[config.mk]
export PLATFORM = ihp-sg13g2
export DESIGN_NAME = preif_fetch
export DESIGN_NICKNAME = d
export VERILOG_FILES = /design/src/rtl/cpu_pkg.sv /design/src/rtl/preif_pc_sel.sv /design/src/rtl/preif_fetch.sv
export SDC_FILE = /design/constraint.sdc
export NUM_CORES = 1
export LEC_CHECK = 0
export BUFFER_PORTS_ARGS = -buffer_cell sg13g2_buf_4
export CORE_ASPECT_RATIO = 2
export CORE_MARGIN = 17
export CORE_UTILIZATION = 51
export DETAILED_ROUTE_END_ITERATION = 10
export HOLD_SLACK_MARGIN = 0.12
export PLACE_DENSITY = 0.8
export REMOVE_ABC_BUFFERS = 1
export SLEW_MARGIN = 15
export SYNTH_ARGS = -nofsm -noshare
export SYNTH_HDL_FRONTEND = slang
export SYNTH_SLANG_ARGS = --single-unit
[constraint.sdc]
create_clock -name clock_i -period 5 [get_ports clock_i]
set_input_delay 1 -clock clock_i [delete_from_list [all_inputs] [get_ports clock_i]]
set_output_delay 1 -clock clock_i [all_outputs]
set_load 0.1 [all_outputs]
[src/rtl/cpu_pkg.sv]
// Purpose: shared fetch-side types and constants (FSM states, reset PC, exception bits, stall indices).
// Latency: none, declarations only.
// Backpressure: n/a.
package cpu_pkg;

  // Fetch requester states.
  typedef enum logic [1:0] {
    REQ     = 2'd0,  // request the current pc
    WAIT    = 2'd1,  // request accepted, waiting for data
    HOLD    = 2'd2,  // instruction delivered, downstream stalled
    DISCARD = 2'd3   // a squashed response is still in flight
  } fetch_state_e;

  localparam logic [31:0] RESET_PC = 32'hBFC0_0000;

  // Bit positions in the fetch exception type word.
  localparam int ADEL_BIT = 4;

  // Positions in the pipeline stall vector.
  localparam int INST = 0;
  localparam int ID   = 1;
  localparam int EXE  = 2;
  localparam int DATA = 3;

endpackage

[src/rtl/preif_pc_sel.sv]
// Purpose: next-PC mux, priority exception > branch > sequential advance > hold.
// Latency: combinational.
// Backpressure: none; the caller decides when to advance.
// Ports: pc_i current pc; exception_i/exception_pc_i and branch_enable_i/branch_target_i
//        redirect sources; advance_i selects pc+4; pc_next_o result; redirect_o any redirect.
module preif_pc_sel
  import cpu_pkg::*;
(
  input  logic [31:0] pc_i,
  input  logic        exception_i,
  input  logic [31:0] exception_pc_i,
  input  logic        branch_enable_i,
  input  logic [31:0] branch_target_i,
  input  logic        advance_i,
  output logic [31:0] pc_next_o,
  output logic        redirect_o
);

  always_comb begin
    pc_next_o = pc_i;
    if (exception_i) begin
      pc_next_o = exception_pc_i;
    end else if (branch_enable_i) begin
      pc_next_o = branch_target_i;
    end else if (advance_i) begin
      // Wraps modulo 2^32 by construction.
      pc_next_o = pc_i + 32'd4;
    end
  end

  assign redirect_o = exception_i | branch_enable_i;

endmodule

[src/rtl/preif_fetch.sv]
// Purpose: owns the PC, issues single-beat instruction reads, hands pc/inst/exception to IF->ID.
// Latency: request to delivery is 2 cycles with zero-wait memory (accept, data, registered delivery).
// Backpressure: a downstream stall at delivery parks the FSM in HOLD with outputs frozen; redirects override.
// Ports: clock_i/reset_i (async active-high); branch_*/exception_* redirect inputs; stall_i[3:1]
//        downstream stalls; inst_req_o/inst_addr_o/inst_addr_ok_i request channel;
//        inst_rdata_i/inst_data_ok_i response channel; inst_stall_o fetch-not-complete;
//        postif_* handoff to the IF->ID register.
// Optional: define PREIF_FETCH_PERF_EN to add perf_fetch_cnt_o and perf_squash_cnt_o.
module preif_fetch
  import cpu_pkg::*;
#(
  parameter logic [31:0] RESET_PC = cpu_pkg::RESET_PC,
  parameter int          ADEL_BIT = cpu_pkg::ADEL_BIT
) (
  input  logic        clock_i,
  input  logic        reset_i,
  input  logic        branch_enable_i,
  input  logic [31:0] branch_target_i,
  input  logic        exception_i,
  input  logic [31:0] exception_pc_i,
  input  logic [3:0]  stall_i,
  output logic        inst_req_o,
  output logic [31:0] inst_addr_o,
  input  logic        inst_addr_ok_i,
  input  logic [31:0] inst_rdata_i,
  input  logic        inst_data_ok_i,
  output logic        inst_stall_o,
`ifdef PREIF_FETCH_PERF_EN
  output logic [31:0] perf_fetch_cnt_o,
  output logic [31:0] perf_squash_cnt_o,
`endif
  output logic [31:0] postif_pc_o,
  output logic [31:0] postif_inst_o,
  output logic [31:0] postif_exception_type_o,
  output logic        postif_inst_ren_o,
  output logic        postif_inst_ok_o,
  output logic        postif_inst_valid_o
);

  fetch_state_e state_q, state_d;
  logic [31:0]  pc_q, pc_d;
  logic [31:0]  out_pc_q, out_pc_d;
  logic [31:0]  out_inst_q, out_inst_d;
  logic [31:0]  out_exc_q, out_exc_d;
  logic         ok_q, ok_d;

  logic         redirect;
  logic         down_stall;
  logic         misaligned;
  logic         advance;
  logic         deliver;
  logic         drop;
  logic [31:0]  inst_sel;
  logic [31:0]  exc_sel;

  // stall_i[INST] is this block's own stall fed back; it carries no information here.
  logic unused_stall_inst;
  assign unused_stall_inst = stall_i[INST];

  assign down_stall = |stall_i[DATA:ID];
  assign misaligned = pc_q[1:0] != 2'b00;

  preif_pc_sel u_pc_sel (
    .pc_i            (pc_q),
    .exception_i     (exception_i),
    .exception_pc_i  (exception_pc_i),
    .branch_enable_i (branch_enable_i),
    .branch_target_i (branch_target_i),
    .advance_i       (advance),
    .pc_next_o       (pc_d),
    .redirect_o      (redirect)
  );

  always_comb begin
    state_d  = state_q;
    advance  = 1'b0;
    deliver  = 1'b0;
    drop     = 1'b0;
    inst_sel = inst_rdata_i;
    exc_sel  = '0;
    case (state_q)
      REQ: begin
        if (redirect) begin
          // An accepted request at the old pc still owes us a response.
          if (!misaligned && inst_addr_ok_i) state_d = DISCARD;
        end else if (misaligned) begin
          // Never touches memory: deliver the address-error marker directly.
          deliver  = 1'b1;
          inst_sel = '0;
          exc_sel  = 32'd1 << ADEL_BIT;
        end else if (inst_addr_ok_i) begin
          state_d = WAIT;
        end
      end
      WAIT: begin
        if (inst_data_ok_i) begin
          if (redirect) begin
            drop    = 1'b1;
            state_d = REQ;
          end else begin
            deliver = 1'b1;
          end
        end else if (redirect) begin
          state_d = DISCARD;
        end
      end
      HOLD: begin
        if (redirect) begin
          state_d = REQ;
        end else if (!down_stall) begin
          advance = 1'b1;
          state_d = REQ;
        end
      end
      DISCARD: begin
        if (inst_data_ok_i) begin
          drop    = 1'b1;
          state_d = REQ;
        end
      end
      default: state_d = REQ;
    endcase

    if (deliver) begin
      if (down_stall) begin
        state_d = HOLD;
      end else begin
        advance = 1'b1;
        state_d = REQ;
      end
    end
  end

  always_comb begin
    // ok stays up for every cycle spent parked in HOLD.
    ok_d       = deliver | (state_q == HOLD && !redirect && down_stall);
    out_pc_d   = deliver ? pc_q     : out_pc_q;
    out_inst_d = deliver ? inst_sel : out_inst_q;
    out_exc_d  = deliver ? exc_sel  : out_exc_q;
  end

  always_ff @(posedge clock_i or posedge reset_i) begin
    if (reset_i) begin
      state_q    <= REQ;
      pc_q       <= RESET_PC;
      out_pc_q   <= RESET_PC;
      out_inst_q <= '0;
      out_exc_q  <= '0;
      ok_q       <= 1'b0;
    end else begin
      state_q    <= state_d;
      pc_q       <= pc_d;
      out_pc_q   <= out_pc_d;
      out_inst_q <= out_inst_d;
      out_exc_q  <= out_exc_d;
      ok_q       <= ok_d;
    end
  end

  // reset_i gates the request so the port reads idle while reset is held.
  assign inst_req_o              = !reset_i && state_q == REQ && !misaligned;
  assign inst_addr_o             = inst_req_o ? pc_q : '0;
  assign inst_stall_o            = !ok_q;
  assign postif_pc_o             = out_pc_q;
  assign postif_inst_o           = out_inst_q;
  assign postif_exception_type_o = out_exc_q;
  assign postif_inst_ren_o       = state_q == WAIT || state_q == DISCARD;
  assign postif_inst_ok_o        = ok_q;
  // A delivery that coincides with a redirect is on the wrong path.
  assign postif_inst_valid_o     = ok_q && !redirect;

`ifdef PREIF_FETCH_PERF_EN
  logic [31:0] fetch_cnt_q, fetch_cnt_d;
  logic [31:0] squash_cnt_q, squash_cnt_d;

  always_comb begin
    fetch_cnt_d  = fetch_cnt_q + (deliver ? 32'd1 : 32'd0);
    squash_cnt_d = squash_cnt_q + (drop ? 32'd1 : 32'd0);
  end

  always_ff @(posedge clock_i or posedge reset_i) begin
    if (reset_i) begin
      fetch_cnt_q  <= '0;
      squash_cnt_q <= '0;
    end else begin
      fetch_cnt_q  <= fetch_cnt_d;
      squash_cnt_q <= squash_cnt_d;
    end
  end

  assign perf_fetch_cnt_o  = fetch_cnt_q;
  assign perf_squash_cnt_o = squash_cnt_q;
`endif

endmodule

; ---- Yosys cells after proc, flatten, opt, wreduce, memory -nomap -nowiden
; Cells that the tools add are included.
[word_totals]
elab_cells = 67
output_inout_bits = 133
register_bits = 131
inputBits = 106
[classes]
bitwise = 2
n_eq_ne = 9
muxes = 33
reduce_logical = 16
addsub = 1
[ops]
columns = op, n
row1 = $mux 32, 7
row2 = $add 32x3->32 const B, 1
row3 = $mux 2, 12
row4 = $ne 4x4->1 const B, 4
row5 = $mux 5, 3
row6 = $mux 1, 9
row7 = $pmux 2 s4, 1
row8 = $logic_and 1x1->1, 6
row9 = $ne 3x3->1 const B, 2
row10 = $reduce_and 6->1, 1
row11 = $eq 2x2->1 const B, 2
row12 = $logic_not 1->1, 4
row13 = $reduce_bool 3->1, 1
row14 = $reduce_or 3->1, 1
row15 = $eq 2x1->1 const B, 1
row16 = $logic_not 2->1, 1
row17 = $or 1x1->1, 2
row18 = $pmux 1 s2, 1
row19 = $reduce_bool 2->1, 1
row20 = $logic_or 1x1->1, 1

; ---- Logic depth before layout (Yosys ltp)
[logic_depth]
word_depth = 9
ltp_mapped = 10
mapped_depth_nobuf = 5

; ---- Modules after synthesis
; A second synthesis with hierarchy kept.
[hier_totals]
cells_unflattened = 623
hier_area_um2 = 9788.0
[by_module_without_submodules]
columns = module, cells_per_inst, area_per_inst_um2, n_inst, seq_area_each_um2
row1 = preif_fetch, 370, 7332.0, 1, 4898.9
row2 = preif_pc_sel, 253, 2456.0, 1, 0.0

; ---- Worst setup path before layout
; No wires, ideal clock.
[synth_timing]
path_type = input port to output port
startpoint = input port reset_i
endpoint = output port inst_addr_o[10]
arrival_ps = 3734
path_stages = 6
required_ps = 4000
slack_ps = 266
n_path_buf = 2
path_cell_list = inv_1 nand3b_1 buf_1 inv_1 buf_1 and2_1
[synth_between]
elab_chain_len = 4
[synth_rtl]
columns = item, line
row1 = start: declaration, preif_fetch.sv:16  ; input logic reset_i,
row2 = $logic_not 1->1, preif_fetch.sv:161  ; assign inst_req_o = !reset_i && state_q == REQ && !misaligned;
row3 = $logic_and 1x1->1 (2 in series), preif_fetch.sv:161
row4 = named net inst_req_o, preif_fetch.sv:22  ; output logic inst_req_o,
row5 = $mux 32, preif_fetch.sv:162  ; assign inst_addr_o = inst_req_o ? pc_q : '0;
row6 = end: declaration, preif_fetch.sv:23  ; output logic [31:0] inst_addr_o,
; The timed path passes the listed nets, and every way through them passes these cells.

; ---- Final worst setup path
[layout_timing]
startpoint = input port reset_i
endpoint = output port inst_addr_o[4]
[layout_between]
elab_chain_len = 4
[layout_rtl]
columns = item, line
row1 = $logic_not 1->1, preif_fetch.sv:161
row2 = $logic_and 1x1->1 (2 in series), preif_fetch.sv:161
row3 = $mux 32, preif_fetch.sv:162
; Every way passes these cells.

==> metrics.md <==
| Metric | Value |
|---|---|
| Input/output buffers | `204` |
| Final-report setup violation count | `0` |
| Die width | `133 um` |
| Hold_sp | `postif_inst_o[4]` |
| DRC viols | `0` |
| Worst EP required | `4.00 ns` |
| Number of antenna violations at the first check in global routing | `0` |
| Vias in the first global route | `5,287` |
| Largest net degree at the start of global routing | `17` |
| Max-fanout violation count | `1` |
| Postcts setup bufs | `0` |
| Total grt overflow | `0` |
| Buffers plus inverters on the worst setup path | `5` |
| First-pass GRT wire length | `40,100 um` |
| Synthesis Warnings | `1` |
| Crit end category | `primary output` |
| Area of the mapped netlist | `9970 um^2` |
| # hold bufs at CTS | `0` |
| Crit start category | `input port` |
| CP Class | `in -> out` |
| Crit path max fanout | `7` |
| Fin cells | `884` |
| Worst Path Arrival | `2.27 ns` |
| Netlist cell types | `34` |
| Minimum clock period | `3.27 ns` |
| CTS tree | `done` |
| Top cell family by delay on the critical path | `buffers and inverters` |
| TAP cells | `0` |
| H-tree Lvls | `4` |
| Layout area overhead | `36.9%` |
| Register area | `4900 um^2` |
| Placed insts | `855` |
| Clk Latency, worst-skew pair | `0.30 ns` |
| Layout Skew | `0.00324 ns` |
| # fillers | `883` |
| CTS resizes | `0` |
| Status | `complete, but fails checks` |
| Fin crit share | `65.5%` |
| Post-DP HPWL | `21,800 um` |
| Worst-path cell chain | `buf_4, inv_1, nand3b_1, inv_1, buf_1, and2_1, buf_4` |
| N_diodes | `0` |
| Critical R2R Launch | `pc_q[0]` |
| First-pass iteration count of the detailed router | `7` |
| Worst rel slew slack | `83.3%` |
| Die ar. | `30,800 um^2` |
| Syn Area/Cell | `15.5 um^2` |
| I/O pin total | `239` |
| Pins Over Slew Limit | `0` |
| Post-synthesis sequential area ratio | `49.1%` |
| Cell row count | `51` |
| Clk sinks | `100` |
| Vias per cell | `6.05` |
| Achievable Freq | `0.306 GHz` |
| Num CTS Buffers | `17` |
| Max clock buf depth | `2` |
| CP Launch Point | `reset_i` |
| Via count | `5,348` |
| Utilization after layout | `71.9%` |
| Worst path slowest cell | `nand3b_1` |
| ANT nets after route | `0` |
| Starting density of the core | `52.6%` |
| Number of synthesized register bits | `100` |
| Mapped Cells | `645` |
| CTS root buf | `buf_8` |
| Worst-Margin Slew | `0.419 ns` |
| Max IR drop VDD | `2.74 mV` |
| P per Cell Area | `252 nW/um^2` |
| Total Routing Usage GR | `11.7%` |
| Max-cap violations | `0` |
| Core footprint | `19,000 um^2` |
| DRT iter0 DRCs | `295` |
| Largest stage delay, worst path | `0.38 ns` |
| Drt wl/cell | `29.8 um` |
| Nets | `980` |
| Worst hold path class | `reg -> reg` |
| Gpl congestion | `0.617` |
| Die H | `232 um` |
| Share of layout cells above drive strength 1 | `25.7%` |
| Area of the multi-input gates | `4070 um^2` |
| Leakage | `445 nW` |
| Failing checks | `max-fanout violations` |
| RSZ-0062 raised after global routing | `no` |
| Final Hold Fails | `0` |
| Clock Pin Slew Worst Setup and Hold Paths | `0.03 ns` |
| Routed wire length | `26,400 um` |
worst paths after layout:
path / to / slack, ns / cells past startpoint
worst max-delay path: inst_addr_o[4] / 1.73 / 7
worst min-delay path: postif_inst_o[4] / 0.30 / 2
worst max register to register: postif_pc_o[22] / 3.00 / 9
worst min register to register: postif_inst_o[4] / 0.30 / 2
max in group asynchronous: postif_pc_o[23] / 2.97 / 6
min in group asynchronous: postif_inst_o[20] / 0.97 / 2
synthesized netlist by cell type:
master | count | area, um^2
a221oi_1 | 4 | 58.1
and3_1 | 4 | 50.8
buf_4 | 2 | 29.0
buf_2 | 13 | 118
nor3_1 | 7 | 63.5
a21oi_1 | 57 | 517
inv_1 | 33 | 180
xnor2_1 | 1 | 14.5
buf_1 | 69 | 501
or4_1 | 3 | 43.5
nor4_1 | 5 | 54.4
nor3_2 | 1 | 16.3
or3_1 | 4 | 50.8
nor2_1 | 34 | 247
and4_1 | 5 | 72.6
tielo | 1 | 7.26
o21ai_1 | 36 | 327
nand3b_1 | 3 | 38.1
and2_1 | 16 | 145
or2_1 | 5 | 45.4
xor2_1 | 1 | 14.5
dfrbpq_1 | 100 | 4900
nand2_1 | 103 | 748
or3_2 | 1 | 14.5
nand2b_1 | 10 | 90.7
nor2b_1 | 4 | 36.3
nor2_2 | 2 | 21.8
a21o_1 | 12 | 152
nor4_2 | 1 | 21.8
nand3_1 | 25 | 227
mux2_1 | 24 | 435
nand4_1 | 16 | 174
a22oi_1 | 36 | 391
buf_8 | 7 | 165
kinds of logic (layout without fill, tap and decap cells):
kind of cell              after synthesis  in the layout  synth area share, %
buffers and inverters                 124            331                 9.96
DFF                                   100            100                 49.1
AOI/OAI and AO/OA                     145            145                 14.5
and+or+nand+nor                       249            249                 21.7
muxes                                  24             24                 4.37
other                                   1             33               0.0728
xor gates and xnor gates                2              2                0.291
layer usage:
metal | vias to the layer above | routed length, um | GRT usage, %
Metal5 | - | 25 | 0
Metal4 | 3 | 1070 | 0.311
Metal3 | 178 | 11700 | 17.3
Metal2 | 2483 | 13600 | 30.6
Metal1 | 2684 | - | -
state kept, by name, indices dropped and copies added, names as in the netlist:
name and flops:
pc_q 32, postif_inst_o 32, postif_pc_o 32, state_q 2, postif_exception_type_o 1, postif_inst_ok_o 1
where the power goes:
| part | internal (mW) | switching (mW) |
|---|---|---|
| logic | 0.344 | 0.919 |
| clock network | 0.486 | 0.240 |
| registers | 1.36 | 0.0868 |
| total | 2.19 | 1.25 |
layout by cell type, fill, tap and decap left out, drive strengths merged, types with 5 or more instances in the layout:
cell,synthesis,final
a21o,12,12
a21oi,57,57
a22oi,36,36
and2,16,16
and4,5,5
buf,91,286
dfrbpq,100,100
inv,33,45
mux2,24,24
nand2,103,103
nand2b,10,10
nand3,25,25
nand4,16,16
nor2,36,36
nor3,8,8
nor4,6,6
o21ai,36,36
or2,5,5
or3,5,5
tielo,1,33
worst reg2reg max path: cells and delay by family (launching register included):
family	cells	stage delay (ns)
flip-flops	1	0.22
AO/OA/AOI/OAI	1	0.05
AND/OR/NAND/NOR	4	0.75
buffers and inverters	4	0.84
metrics by stage:
step / hold WS (ns) / total power, mW / cell area (um^2) / setup TNS [ns] / worst slack [ns]
floorplan: 0.282 / 2.33 / 9390 / -15.40 / -0.699
CTS: 0.302 / 3.45 / 13600 / 0 / 1.73
finish: 0.303 / 3.44 / 13600 / 0 / 1.73
global route: 0.317 / 3.53 / 13600 / 0 / 1.60
global placement: 0.291 / 2.70 / 12800 / 0 / 1.77
detailed placement: 0.293 / 2.72 / 12800 / 0 / 1.74
cell type report:
class                   instances  share of cell area (%)
flip-flops and latches        100                    35.9
multi-input cells             420                    29.8
repair buffers                269                    25.2
clock buffers                  17                    5.49
tie cells                      33                    1.76
inverters                      33                    1.32
clock inverters                12                   0.479
No activity file was read; power rests on OpenSTA's default activity.
